===== src/rtl/mips_pkg.sv =====
// mips_pkg: opcode constants, register aliases and the opcode decoder shared by the ID stage.
package mips_pkg;
  localparam int XLEN = 32;
  localparam logic [4:0] REG_ZERO = 5'd0;
  localparam logic [4:0] REG_RA = 5'd31;
  localparam logic [5:0] OP_RTYPE = 6'h00;
  localparam logic [5:0] OP_J = 6'h02;
  localparam logic [5:0] OP_JAL = 6'h03;
  localparam logic [5:0] OP_BEQ = 6'h04;
  localparam logic [5:0] OP_BNE = 6'h05;
  localparam logic [5:0] OP_ADDI = 6'h08;
  localparam logic [5:0] OP_ADDIU = 6'h09;
  localparam logic [5:0] OP_SLTI = 6'h0A;
  localparam logic [5:0] OP_SLTIU = 6'h0B;
  localparam logic [5:0] OP_ANDI = 6'h0C;
  localparam logic [5:0] OP_ORI = 6'h0D;
  localparam logic [5:0] OP_XORI = 6'h0E;
  localparam logic [5:0] OP_LUI = 6'h0F;
  localparam logic [5:0] OP_LW = 6'h23;
  localparam logic [5:0] OP_SW = 6'h2B;
  typedef enum logic [1:0] {D_NONE, D_RD, D_RT, D_RA} dsel_e;
  typedef struct packed {
    logic use_rs;
    logic use_rt;
    logic zext;
    logic illegal;
    dsel_e dsel;
  } dec_t;
  typedef struct packed {
    logic [5:0] opcode;
    logic [5:0] funct;
    logic [4:0] shamt;
    logic [XLEN-1:0] rs_data;
    logic [XLEN-1:0] rt_data;
    logic [XLEN-1:0] imm;
    logic [25:0] jtarget;
    logic [4:0] dest;
    logic we;
    logic illegal;
    logic [XLEN-1:0] pc;
  } ex_t;
  function automatic dec_t decode(input logic [5:0] op);
    dec_t d;
    d.use_rs = 1'b0;
    d.use_rt = 1'b0;
    d.illegal = 1'b0;
    d.dsel = D_NONE;
    d.zext = (op == OP_ANDI) || (op == OP_ORI) || (op == OP_XORI);
    case (op)
      OP_RTYPE: begin d.use_rs = 1'b1; d.use_rt = 1'b1; d.dsel = D_RD; end
      OP_ADDI, OP_ADDIU, OP_SLTI, OP_SLTIU, OP_ANDI, OP_ORI, OP_XORI, OP_LW: begin
        d.use_rs = 1'b1;
        d.dsel = D_RT;
      end
      OP_LUI: d.dsel = D_RT;
      OP_SW, OP_BEQ, OP_BNE: begin d.use_rs = 1'b1; d.use_rt = 1'b1; end
      OP_J: d.dsel = D_NONE;
      OP_JAL: d.dsel = D_RA;
      default: d.illegal = 1'b1;
    endcase
    return d;
  endfunction
endpackage


===== src/rtl/id_scoreboard.sv =====
// id_scoreboard: per-register pending-write bits; set on issue, cleared on writeback, set wins.
module id_scoreboard #(
  parameter int NREG = 32
) (
  input  logic                    clk,
  input  logic                    rst,
  input  logic                    set_i,
  input  logic [$clog2(NREG)-1:0] set_idx_i,
  input  logic                    clr_i,
  input  logic [$clog2(NREG)-1:0] clr_idx_i,
  input  logic [$clog2(NREG)-1:0] rs_idx_i,
  input  logic [$clog2(NREG)-1:0] rt_idx_i,
  input  logic [$clog2(NREG)-1:0] rd_idx_i,
  output logic                    rs_pend_o,
  output logic                    rt_pend_o,
  output logic                    rd_pend_o
);
  logic [NREG-1:0] pending_q, pending_d;
  always_comb begin
    pending_d = pending_q;
    if (clr_i && clr_idx_i != '0) pending_d[clr_idx_i] = 1'b0;
    if (set_i && set_idx_i != '0) pending_d[set_idx_i] = 1'b1;
  end
  always_ff @(posedge clk or posedge rst)
    if (rst) pending_q <= '0;
    else pending_q <= pending_d;
  assign rs_pend_o = pending_q[rs_idx_i];
  assign rt_pend_o = pending_q[rt_idx_i];
  assign rd_pend_o = pending_q[rd_idx_i];
endmodule


===== src/rtl/id_stage.sv =====
// id_stage: MIPS decode with scoreboard stalls and a registered ID/EX output.
// ID_WB_BYPASS_EN forwards same-cycle writeback data and resolves RAW without an extra bubble.
module id_stage #(
  parameter int XLEN = mips_pkg::XLEN,
  parameter int NREG = 32
) (
  input  logic            clk,
  input  logic            rst,
  input  logic            if_valid,
  output logic            if_ready,
  input  logic [31:0]     if_instr,
  input  logic [XLEN-1:0] if_pc,
  output logic [4:0]      rf_rs,
  output logic [4:0]      rf_rt,
  input  logic [XLEN-1:0] rf_out_a,
  input  logic [XLEN-1:0] rf_out_b,
  input  logic            wb_valid,
  input  logic [4:0]      wb_rd,
  input  logic [XLEN-1:0] wb_data,
  output logic            ex_valid,
  input  logic            ex_ready,
  output logic [5:0]      ex_opcode,
  output logic [5:0]      ex_funct,
  output logic [4:0]      ex_shamt,
  output logic [XLEN-1:0] ex_rs_data,
  output logic [XLEN-1:0] ex_rt_data,
  output logic [XLEN-1:0] ex_imm,
  output logic [25:0]     ex_jtarget,
  output logic [4:0]      ex_dest,
  output logic            ex_we,
  output logic            ex_illegal,
  output logic [XLEN-1:0] ex_pc
);
  import mips_pkg::*;
  dec_t dec;
  ex_t ex_q, ex_d;
  logic ex_valid_q, ex_valid_d;
  logic [4:0] rs, rt, rd, dest;
  logic we, rs_pend, rt_pend, rd_pend, byp_a, byp_b, stall, accept;
  logic [XLEN-1:0] imm, op_a, op_b;
  assign dec = decode(if_instr[31:26]);
  assign rs = if_instr[25:21];
  assign rt = if_instr[20:16];
  assign rd = if_instr[15:11];
  assign rf_rs = rs;
  assign rf_rt = rt;
  assign dest = dec.dsel == D_RD ? rd : dec.dsel == D_RT ? rt : dec.dsel == D_RA ? REG_RA : REG_ZERO;
  assign we = dest != REG_ZERO;
  assign imm = dec.zext ? {{(XLEN-16){1'b0}}, if_instr[15:0]} : {{(XLEN-16){if_instr[15]}}, if_instr[15:0]};
`ifdef ID_WB_BYPASS_EN
  assign byp_a = wb_valid && wb_rd == rs;
  assign byp_b = wb_valid && wb_rd == rt;
`else
  logic unused_wb;
  assign unused_wb = ^wb_data;
  assign byp_a = 1'b0;
  assign byp_b = 1'b0;
`endif
  id_scoreboard #(.NREG(NREG)) u_sb (
    .clk(clk), .rst(rst),
    .set_i(accept && we), .set_idx_i(dest),
    .clr_i(wb_valid), .clr_idx_i(wb_rd),
    .rs_idx_i(rs), .rt_idx_i(rt), .rd_idx_i(dest),
    .rs_pend_o(rs_pend), .rt_pend_o(rt_pend), .rd_pend_o(rd_pend)
  );
  assign stall = if_valid && ((dec.use_rs && rs != REG_ZERO && rs_pend && !byp_a) ||
                              (dec.use_rt && rt != REG_ZERO && rt_pend && !byp_b) ||
                              (we && rd_pend));
  assign if_ready = !stall && (!ex_valid_q || ex_ready);
  assign accept = if_valid && if_ready;
  // register 0 reads as zero no matter what rf_32 returns
  assign op_a = rs == REG_ZERO ? '0 : byp_a ? wb_data : rf_out_a;
  assign op_b = rt == REG_ZERO ? '0 : byp_b ? wb_data : rf_out_b;
  always_comb begin
    ex_d = ex_q;
    ex_valid_d = accept ? 1'b1 : ex_ready ? 1'b0 : ex_valid_q;
    if (accept) begin
      ex_d.opcode = if_instr[31:26];
      ex_d.funct = if_instr[5:0];
      ex_d.shamt = if_instr[10:6];
      ex_d.rs_data = op_a;
      ex_d.rt_data = op_b;
      ex_d.imm = imm;
      ex_d.jtarget = if_instr[25:0];
      ex_d.dest = dest;
      ex_d.we = we;
      ex_d.illegal = dec.illegal;
      ex_d.pc = if_pc;
    end
  end
  always_ff @(posedge clk or posedge rst)
    if (rst) begin
      ex_valid_q <= 1'b0;
      ex_q <= '0;
    end else begin
      ex_valid_q <= ex_valid_d;
      ex_q <= ex_d;
    end
  assign ex_valid = ex_valid_q;
  assign ex_opcode = ex_q.opcode;
  assign ex_funct = ex_q.funct;
  assign ex_shamt = ex_q.shamt;
  assign ex_rs_data = ex_q.rs_data;
  assign ex_rt_data = ex_q.rt_data;
  assign ex_imm = ex_q.imm;
  assign ex_jtarget = ex_q.jtarget;
  assign ex_dest = ex_q.dest;
  assign ex_we = ex_q.we;
  assign ex_illegal = ex_q.illegal;
  assign ex_pc = ex_q.pc;
endmodule


===== config.mk =====
export PLATFORM = asap7
export DESIGN_NAME = id_stage
export DESIGN_NICKNAME = d
export VERILOG_FILES = /design/src/rtl/mips_pkg.sv /design/src/rtl/id_scoreboard.sv /design/src/rtl/id_stage.sv
export SDC_FILE = /design/constraint.sdc
export NUM_CORES = 1
export LEC_CHECK = 0
export BUFFER_PORTS_ARGS = -buffer_cell BUFx4_ASAP7_75t_R
export CORE_UTILIZATION = 55
export CORNER = WC
export CTS_CLUSTER_DIAMETER = 50
export DETAILED_ROUTE_END_ITERATION = 10
export MAX_ROUTING_LAYER = M5
export PLACE_DENSITY = 0.94
export SETUP_SLACK_MARGIN = 2.0
export SLEW_MARGIN = 20
export SYNTH_ARGS = -nofsm -noshare
export SYNTH_HDL_FRONTEND = slang
export SYNTH_SLANG_ARGS = --single-unit

===== constraint.sdc =====
# times in ps, capacitances in fF
create_clock -name clk -period 2230 [get_ports clk]
set_input_delay 334.5 -clock clk [delete_from_list [all_inputs] [get_ports clk]]
set_output_delay 334.5 -clock clk [all_outputs]
set_load 2 [all_outputs]

==> results.md, run 1 <==
* F_max at 720 MHz
* Ys async rst share at 1.00
* Final worst path period need at 1389 ps
* Buffers on Ports at 327
* Via-per-instance ratio at 7.46
* Post-Syn Instances at 1070
* Yosys top cell by area: DFFASRHQNx1
* Starting DRT DRC Count at 450
* Root Buffer: BUFx4
* Power Dens Cells at 1460 nW/µm²
* Setup bufs post-CTS at 0
* Final global-route overflow total at 0
* Chip width at 18.0 µm
* Pint at 0.173 mW
* First-pass GRT wire length at 5670 µm
* Setup crit start kind: primary input
* Mapped Area at 140 µm²
* Buf/Inv on CP at 2
* Via count at 11700
* Clock Latency Late Sink at 127 ps
* Share of layout cells above drive strength 1 at 0.396
* Slew Viols, Final at 0
* Leak pwr at 1840 nW
* Most frequent cell after synthesis: INVx1
* DRC Markers at 0
* Rows at 58
* H-tree depth at 4
* Worst-path clk slew at 27 ps
* Logic gate share of total power at 0.432
* Top cells by count, synth: 193 x INVx1, 168 x DFFASRHQNx1, 124 x BUFx2
* CTS tree: built
* Crit path max-delay family: simple AND/OR/NAND/NOR gates
* RSZ-0062 raised after global routing: false
* Clk pwr share at 0.239
* Final Instance Area at 182 µm²
* VDD IR max at 0.873 mV
* Synth area leaders: DFFASRHQNx1 45%, OA21x2 6.5%, BUFx2 6.5%
* Max clock buf depth at 2
* Max_cap viols at 0
* Diode count at 0
* Wire length per cell at 2.41 µm
* NetSw at 0.0908 mW
* Crit-path slowest cell: AO32x1
* Clock Skew at 9.92 ps
* Ys Warns at 1
* Placed wire-length estimate at 2730 µm
* Io pins at 360
* Status: complete, no violations
* ANT nets after route at 0
* Largest net degree at the start of global routing at 117
* CTS Sinks at 168
* Syn_area_per_cell at 0.131 µm²
* Total GRT Usage at 0.178
* Area Overhead vs Synth at 29.7%
* Worst Tran Pin Value at 240 ps
* Worst path cell trace: BUFx4 > OR4x1 > NOR2x1 > AO32x1 > AND2x2 > AO32x1 > NAND2x1 > AND4x2 > NAND2x1 > AOI22x1 > BUFx4
* Die ar. at 322 µm²
* Placer congestion estimate at 0.644
* Drt pass-1 iters at 4
* Max_slew headroom at 0.251
* Initial Util at 0.563
* Worst hold path class: reg2reg
* Crit-path max cell delay at 128 ps
* Switching share of power at 0.342
* Final nets at 1609
* Hold Vio Cnt, Final at 0
* Core box area at 249 µm²
* Arrival time at the worst endpoint at 1054 ps
* Final setup violation count at 0
* CTS resizes at 0
* Critical path endpoint category: primary output
* DRT Wirelength at 3780 µm
* WP data required at 1896 ps
* Reg power frac at 0.329
* Critical path class: in2out
* Vias in the first global route at 10400
* Die H at 18.0 µm
* #FFs+latches synth at 168
* Count of cell types in the netlist at 34
* Sequential share of the synthesized area at 0.455
* Setup tns final at 0 ps
* Hold_buf cts at 0
* Critical path fanouts, max at 26
* Yosys top cell area share at 0.455
* Tcrit/Tclk final at 0.623
* Dpl cell area at 173 µm²
* Num CTS Buffers at 17
* Top_reg_cell synth: DFFASRHQNx1
## area by class of cell
type	count	area [µm²]
clock buffers	19	3.75
clock inverters	13	3.66
fillers	1155	67.0
inverters	193	8.49
multi-input cells	550	55.3
flip-flops and latches	168	63.7
well taps	116	3.38
tie cells	168	7.35
repair buffers	341	36.1
## worst register-to-register path: stages, from the launching register on
cell	delay, ps
DFFASRHQNx1	115
NAND2x1	22
OA211x2	56
OR3x1	45
AO33x2	61
OA211x2	52
AOI21x1	33
AND5x2	139
NAND2x2	75
BUFx10	66
BUFx10	47
BUFx5	104
OA21x2	86
## kinds of logic (layout without fill, tap and decap cells)
logic type      after synthesis  count (layout)  share of synthesized area
xor+xnor                      1               1                    0.00115
compound gates              336             336                      0.248
buf+inv                     351             566                      0.150
other cells                   1             168                   0.000312
flops                       168             168                      0.455
simple gates                213             213                      0.146
## power by group through the flow
stage	sequential (mW)	clock (mW)	combinational (mW)
6_report	0.0874	0.0635	0.115
5_1_grt	0.0881	0.0661	0.119
4_1_cts	0.0875	0.0636	0.113
3_5_place_dp	0.0889	0	0.112
3_3_place_gp	0.0886	0	0.111
2_1_floorplan	0.0887	0	0.0741
## metrics by stage
stage                     utilization  total power, mW  worst slack, ps  std cells  hold WS [ps]
after floorplan                     -            0.163              995       1237          80.9
after global placement          0.693            0.199              861       1530          84.3
after detailed placement        0.695            0.201              852       1532          85.2
after CTS                       0.724            0.264              852       1564          84.8
after global routing            0.731            0.273              824       1568          87.7
final                           0.731            0.265              841       1568          83.6
## per-layer routing
metal,share of wire,routed length [µm],GRT usage,vias up
M7,0,0,-,-
M6,0,0,-,0
M5,0.061,230,0.0466,0
M4,0.14,544,0.0400,232
M3,0.49,1850,0.280,1199
M2,0.31,1160,0.305,6153
M1,-,-,-,4121
## path summary, 6_finish.rpt
check	startpoint	end	cells past startpoint	slack [ps]
hold reg to reg	ex_illegal	ex_illegal	1	84
hold / removal	ex_illegal	ex_illegal	1	84
max in group asynchronous	rst	ex_pc[0]	5	1663
setup reg to reg	u_sb.pending_q[31]	ex_funct[3]	12	1315
min in group asynchronous	rst	ex_funct[2]	2	258
setup / recovery	if_instr[29]	if_ready	11	841
## flip-flops by register name, summed over array words and instances, names as in the netlist
name	cells
ex_rt_data	32
ex_jtarget	10
ex_rs_data	32
ex_opcode	6
ex_valid	1
ex_we	1
ex_illegal	1
u_sb.pending_q	31
ex_shamt	4
ex_imm	8
ex_funct	5
ex_dest	5
ex_pc	32
## cell usage in the layout, fill, tap and decap left out, types with 14 or more instances in the layout
cell type	count
BUFx4	328
INVx1	192
DFFASRHQNx1	168
TIEHIx1	168
AO21x1	97
OA21x2	89
AND4x1	67
NAND2x1	54
AO21x2	50
AO32x1	34
OA211x2	31
OR3x1	22
BUFx10	19
AOI21x1	17
OR4x1	16
AND2x2	15
AND3x1	14
Note: power is estimated with default switching activity, not from simulation.
==> run 2, diff against run 1 <==
- ABC_AREA: not set -> 1
- CORE_UTILIZATION: 55 -> 48
- PLACE_DENSITY: 0.94 -> 0.87
- clock period: 2230 -> 1165 ps (I/O delays scaled with it)
==> run 2 against run 1 <==
  * Sequential share of layout area decreased by 2.3 points
  * Wire length is 4.4% lower
  * Critical endpoint unchanged
  * Largest cell class is now multi-input gates
  * Critical path depth rose by 3
  * Die area rose by 22%
  * Worst hold slack lost 7.6 ps
  * Final area is 7.1% higher
  * Largest power group unchanged
  * Sequential power increased to 2.6 times the previous value
==> results.md, run 2 <==
* Post-Syn Instances at 1172 (+9.5%)
* Diode count at 0 (unchanged)
* RSZ-0062 raised after global routing: false
* #FFs+latches synth at 168 (unchanged)
* F_max at 1040 MHz
* Power Dens Cells at 3200 nW/µm² (+120%)
* DP Worst Slack at 142 ps (-711 ps)
* CTS tree: built
* Initial Util at 0.490 (-0.0734)
* M3 global-route usage at 0.216 (-0.0641)
* Worst Hold Slack at 76.1 ps (-7.56 ps)
* DRT Wirelength at 3620 µm (-4.4%)
* Total GRT Usage at 0.144 (-0.0347)
* Chip width at 19.9 µm (+11%)
* Setup tns final at 0 ps (unchanged)
* Max_cap viols at 0 (unchanged)
* Wire length per cell at 2.08 µm (-14%)
* Fin util at 0.622 (-0.109)
* Ys Warns at 1 (unchanged)
* Worst-path clk slew at 25 ps (-2 ps)
* Drt pass-1 iters at 4 (unchanged)
* Crit-path most repeated cell: AOI21x1
* Final nets at 1768 (+9.9%)
* Die ar. at 395 µm² (+22%)
* Final global-route overflow total at 0 (unchanged)
* Most common cell after layout, fill and taps aside: BUFx4
* Critical path launch point: if_instr[29]
* Final setup margin at 200 ps (-642 ps)
* M2 Use GR at 0.245 (-0.0598)
* Most frequent cell after synthesis: INVx1
* CTS Sinks at 168 (unchanged)
* Area Overhead vs Synth at 27.0%
* Commonest non-fill, non-tap cells in the layout: 328 x BUFx4, 235 x INVx1, 195 x OAI21x1, 168 x DFFASRHQNx1, 168 x TIEHIx1
* Critical path endpoint category: primary output
* Largest net degree at the start of global routing at 74 (-37%)
* Clock Latency Late Sink at 126 ps (about the same)
* Crit-path slowest cell: AOI21x1
* Hold_buf cts at 0 (unchanged)
* Rows at 65 (+12%)
* Worst Tran Pin Value at 216 ps (-23.9 ps)
* Buf/Inv on CP at 3 (+1)
* Final Instance Area at 195 µm² (+7.1%)
* CTS resizes at 0 (unchanged)
* Dpl cell area at 188 µm² (+9.0%)
* Setup bufs post-CTS at 0 (unchanged)
* Status: complete, no violations
* Starting DRT DRC Count at 314 (-30%)
* Syn_area_per_cell at 0.131 µm² (-0.13%)
* Placer congestion estimate at 0.721 (+12%)
* Filler cells at 1498 (+30%)
* Tcrit/Tclk final at 0.829
* Top cells by count, synth: 236 x INVx1, 195 x OAI21x1, 168 x DFFASRHQNx1
* Sequential share of the synthesized area at 0.416 (-0.0391)
* RR Startpoint: u_sb.pending_q[7]
* VDD IR max at 1.39 mV (+59%)
* Final worst path period need at 965 ps
* Mapped Area at 153 µm² (+9.4%)
* Via count at 11400 (-2.2%)
* Busiest grt layer: M2
* Slew Viols, Final at 0 (unchanged)
* Arrival time at the worst endpoint at 791 ps (-264 ps)
* First-pass GRT wire length at 5510 µm (-2.8%)
* Setup crit start kind: primary input
* Die H at 19.9 µm (+11%)
* Share of layout cells above drive strength 1 at 0.313 (-0.0832)
* Ys async rst share at 1.00 (unchanged)
* Count of cell types in the netlist at 34 (unchanged)
* Top_reg_cell synth: DFFASRHQNx1
* ANT nets after route at 0 (unchanged)
* Critical path class: in2out
* DRC Markers at 0 (unchanged)
* Core box area at 313 µm² (+26%)
* Finished Layout Cells at 1741 (+11%)
* Crit path max-delay family: simple AND/OR/NAND/NOR gates
* Crit-path max cell delay at 112 ps (-16 ps)
* Placed wire-length estimate at 2880 µm (+5.3%)
* Io pins at 360 (unchanged)
* Critical path fanouts, max at 17 (-35%)
* H-tree depth at 4 (unchanged)
* Worst hold path class: in2async
* Hold Vio Cnt, Final at 0 (unchanged)
* Root Buffer: BUFx4
* Final setup violation count at 0 (unchanged)
* Worst path cell trace: BUFx4 > NOR2x2 > NAND3x2 > INVx2 > AND2x2 > AOI21x1 > NAND2x1 > AOI21x1 > OAI21x1 > NAND2x1 > NOR2x1 > NAND3x2 > AOI21x1 > BUFx4
* M4 Usage GRT at 0.0304 (-0.00960)
* Via-per-instance ratio at 6.58 (-12%)
* Clock Skew at 9.98 ps (+0.0670 ps)
* Synth area leaders: DFFASRHQNx1 42%, OAI21x1 15%, NAND2x1 8.7%
* WP data required at 990 ps (-905 ps)
* Vias in the first global route at 10600 (+2.6%)
* Yosys top cell by area: DFFASRHQNx1
* Max clock buf depth at 2 (unchanged)
* Overall Power at 0.622 mW (+130%)
* Num CTS Buffers at 17 (unchanged)
* Dpl cells at 1705 (+11%)
* Leak pwr at 2030 nW (+10%)
* Buffers on Ports at 327 (unchanged)
* Max_slew headroom at 0.326 (+0.0748)
* Yosys top cell area share at 0.416 (-0.0391)
[run 2: logic make-up after synthesis]
kind of cell	count (synthesis)	synth area share
buf+inv	351	0.143
simple gates	330	0.206
compound gates	322	0.235
flops	168	0.416
other cells	1	0.000286
[run 2: final cells by class]
class                      instances  area, µm²  share of cell area
multi-input combinational        652       67.5               0.347
sequential                       168       63.7               0.327
timing repair buffer             346       35.9               0.185
inverter                         245       10.9              0.0561
tie                              168       7.35              0.0378
clock buffer                      24       4.45              0.0229
tap                              130       3.79              0.0195
clock inverter                     8      0.919             0.00472
[run 2: where the power goes]
| part | total, mW | switching [mW] | internal, mW |
|---|---|---|---|
| Combinational | 0.280 | 0.136 | 0.142 |
| Sequential | 0.228 | 0.0377 | 0.190 |
| Clock | 0.114 | 0.0506 | 0.0637 |
[run 2: routing by layer]
layer | vias up | routed length, µm | share of wire
M7 | - | 0 | 0
M6 | 0 | 0 | 0
M5 | 0 | 307 | 0.085
M4 | 263 | 479 | 0.13
M3 | 940 | 1680 | 0.47
M2 | 5978 | 1140 | 0.32
M1 | 4267 | - | -
[run 2: worst reg2reg max path, stage by stage, from the launching register on]
cell         delay [ps]
DFFASRHQNx1         103
INVx1                32
AO21x1               38
AO21x1               34
AND3x1               24
OR3x1                45
AOI21x1              22
NOR2x1               20
NOR2x1               30
NAND3x2              27
NOR3x2              103
BUFx6f              108
NAND2x1              59
OAI21x1              18
[run 2: path summary, 6_finish.rpt]
path / end / slack [ps] / cells after the start
setup / recovery: if_ready / 200 / 14
hold / removal: ex_pc[10] / 76 / 2
setup reg to reg: ex_rt_data[22] / 463 / 13
hold reg to reg: ex_imm[14] / 81 / 1
max in group asynchronous: ex_imm[13] / 872 / 4
min in group clk: ex_imm[14] / 81 / 1
==> run 3, diff against run 2 <==
- clock period: 1165 -> 850 ps (I/O delays scaled with it)
==> run 3 against run 2 <==
  * Power up 37%
  * Non-clock buffer count is 19 higher
  * Global-route usage down 0.074 points
  * Wire length decreased by 0.64%
  * Clock skew up 0.64 ps
  * Register-to-register slack lost 240 ps
  * Sequential power grew 37%
  * First-iteration DRC count decreased by 17%
==> results.md, run 3 (synthesis results as in run 2) <==
* Status: complete, no violations
* Clk pwr share at 0.177 (-0.007)
* Die ar. at 395 µm² (unchanged)
* Critical path endpoint category: primary output
* Final nets at 1787 (+1.1%)
* Placed wire-length estimate at 2950 µm (+2.5%)
* Leak pwr at 2080 nW (+2.4%)
* Drt pass-1 iters at 6 (+2)
* Final setup violation count at 0 (unchanged)
* CTS Sinks at 168 (unchanged)
* Max_cap viols at 0 (unchanged)
* H-tree depth at 4 (unchanged)
* Pint at 0.539 mW (+36%)
* Root Buffer: BUFx4
* Worst hold path class: in2async
* Worst-path clk slew at 24 ps (about the same)
* Total GRT Usage at 0.143 (-0.000739)
* Area Overhead vs Synth at 28.0%
* Setup crit start kind: primary input
* Rows at 65 (unchanged)
* Reg power frac at 0.369 (+0.003)
* NetSw at 0.308 mW (+37%)
* Buffers on Ports at 327 (unchanged)
* Worst Tran Pin Value at 179 ps (-36.6 ps)
* Finished Layout Cells at 1760 (+1.1%)
* CTS resizes at 0 (unchanged)
* Critical path class: in2out
* Most common cell after layout, fill and taps aside: BUFx4
* Wire length per cell at 2.04 µm (-1.7%)
* Final worst path period need at 812 ps
* Starting DRT DRC Count at 262 (-17%)
* DRC Markers at 0 (unchanged)
* Max clock buf depth at 2 (unchanged)
* Overall Power at 0.850 mW (+37%)
* Via-per-instance ratio at 6.51 (-1.0%)
* ANT nets after route at 0 (unchanged)
* Power Dens Cells at 4330 nW/µm² (+36%)
* Switching share of power at 0.363 (+0.00155)
* Hold Vio Cnt, Final at 0 (unchanged)
* WP data required at 723 ps (-268 ps)
* Setup bufs post-CTS at 0 (unchanged)
* Setup tns final at 0 ps (unchanged)
* Critical path fanouts, max at 6 (-11)
* Num CTS Buffers at 17 (unchanged)
* Final global-route overflow total at 0 (unchanged)
* Via count at 11500 (+0.070%)
* Io pins at 360 (unchanged)
* Clock Skew at 10.6 ps (+0.637 ps)
* Slew Viols, Final at 0 (unchanged)
* Dpl cells at 1726 (+1.2%)
* Clock Latency Late Sink at 128 ps (about the same)
* Die H at 19.9 µm (unchanged)
* Vias in the first global route at 10600 (-0.075%)
* RSZ-0062 raised after global routing: false
* Max_slew headroom at 0.440 (+0.115)
* Tcrit/Tclk final at 0.955
* Arrival time at the worst endpoint at 685 ps (-106 ps)
* Commonest non-fill, non-tap cells in the layout: 328 x BUFx4, 235 x INVx1, 195 x OAI21x1, 168 x DFFASRHQNx1, 168 x TIEHIx1
* VDD IR max at 1.63 mV (+17%)
* Chip width at 19.9 µm (unchanged)
* Initial Util at 0.490 (unchanged)
* CTS tree: built
* First-pass GRT wire length at 5470 µm (-0.74%)
* Hold_buf cts at 0 (unchanged)
* Placer congestion estimate at 0.708 (-1.8%)
* Diode count at 0 (unchanged)
* Logic gate share of total power at 0.455 (+0.005)
* F_max at 1230 MHz
* Largest net degree at the start of global routing at 101 (+36%)
* Share of layout cells above drive strength 1 at 0.321 (+0.00801)
* DRT Wirelength at 3590 µm (-0.64%)
* Core box area at 313 µm² (unchanged)
[run 3: worst paths after layout]
kind | from | end | slack [ps] | depth (start not counted)
worst min register to register | ex_rs_data[26] | ex_rs_data[26] | 82 | 1
worst max-delay path | if_instr[30] | if_ready | 38 | 15
min in group clk | if_pc[12] | ex_pc[12] | 44 | 3
max in group asynchronous | rst | u_sb.pending_q[6] | 605 | 4
worst min-delay path | rst | ex_funct[2] | 29 | 2
worst max register to register | u_sb.pending_q[5] | ex_shamt[3] | 222 | 13
[run 3: area by class of cell]
type / instances / area (µm²)
Clock buffer: 23 / 4.14
Clock inverter: 9 / 0.802
Fill cell: 1523 / 117
Inverter: 245 / 10.9
Multi-Input combinational cell: 652 / 67.5
Sequential cell: 168 / 63.7
Tap cell: 130 / 3.79
Tie cell: 168 / 7.35
Timing Repair Buffer: 365 / 37.8
[run 3: per-layer routing]
layer	global-route usage	wire, µm	vias up
M5	0.0528	303	0
M1	-	-	4304
M6	-	0	0
M3	0.221	1730	908
M2	0.237	1090	5979
M4	0.0283	464	265
M7	-	0	-
[run 3: stage by stage]
step,util,area [µm²],hold WS [ps],worst slack (ps)
after floorplan,-,160,79.2,110
after global placement,0.609,190,81.2,15.5
after detailed placement,0.609,190,82.0,3.86
after CTS,0.625,195,39.4,39.6
after global routing,0.627,196,21.1,19.3
final,0.627,196,28.8,38.0
[run 3: power groups by stage]
stage	Clock [mW]	Combinational (mW)	Sequential [mW]
6_report	0.150	0.386	0.313
5_1_grt	0.157	0.404	0.317
4_1_cts	0.152	0.388	0.313
3_5_place_dp	0	0.388	0.317
3_3_place_gp	0	0.382	0.314
2_1_floorplan	0	0.237	0.309
[run 3: worst max-delay path, stage by stage]
cell and delay [ps]:
BUFx4 40, NOR2x2 38, BUFx2 48, AND3x1 44, AOI21x1 31, NAND2x2 37, AOI21x1 42, INVx2 44
AND3x2 57, OAI21x1 21, NAND2x1 21, NOR2x1 28, NAND3x2 33, AOI21x1 22, BUFx4 47
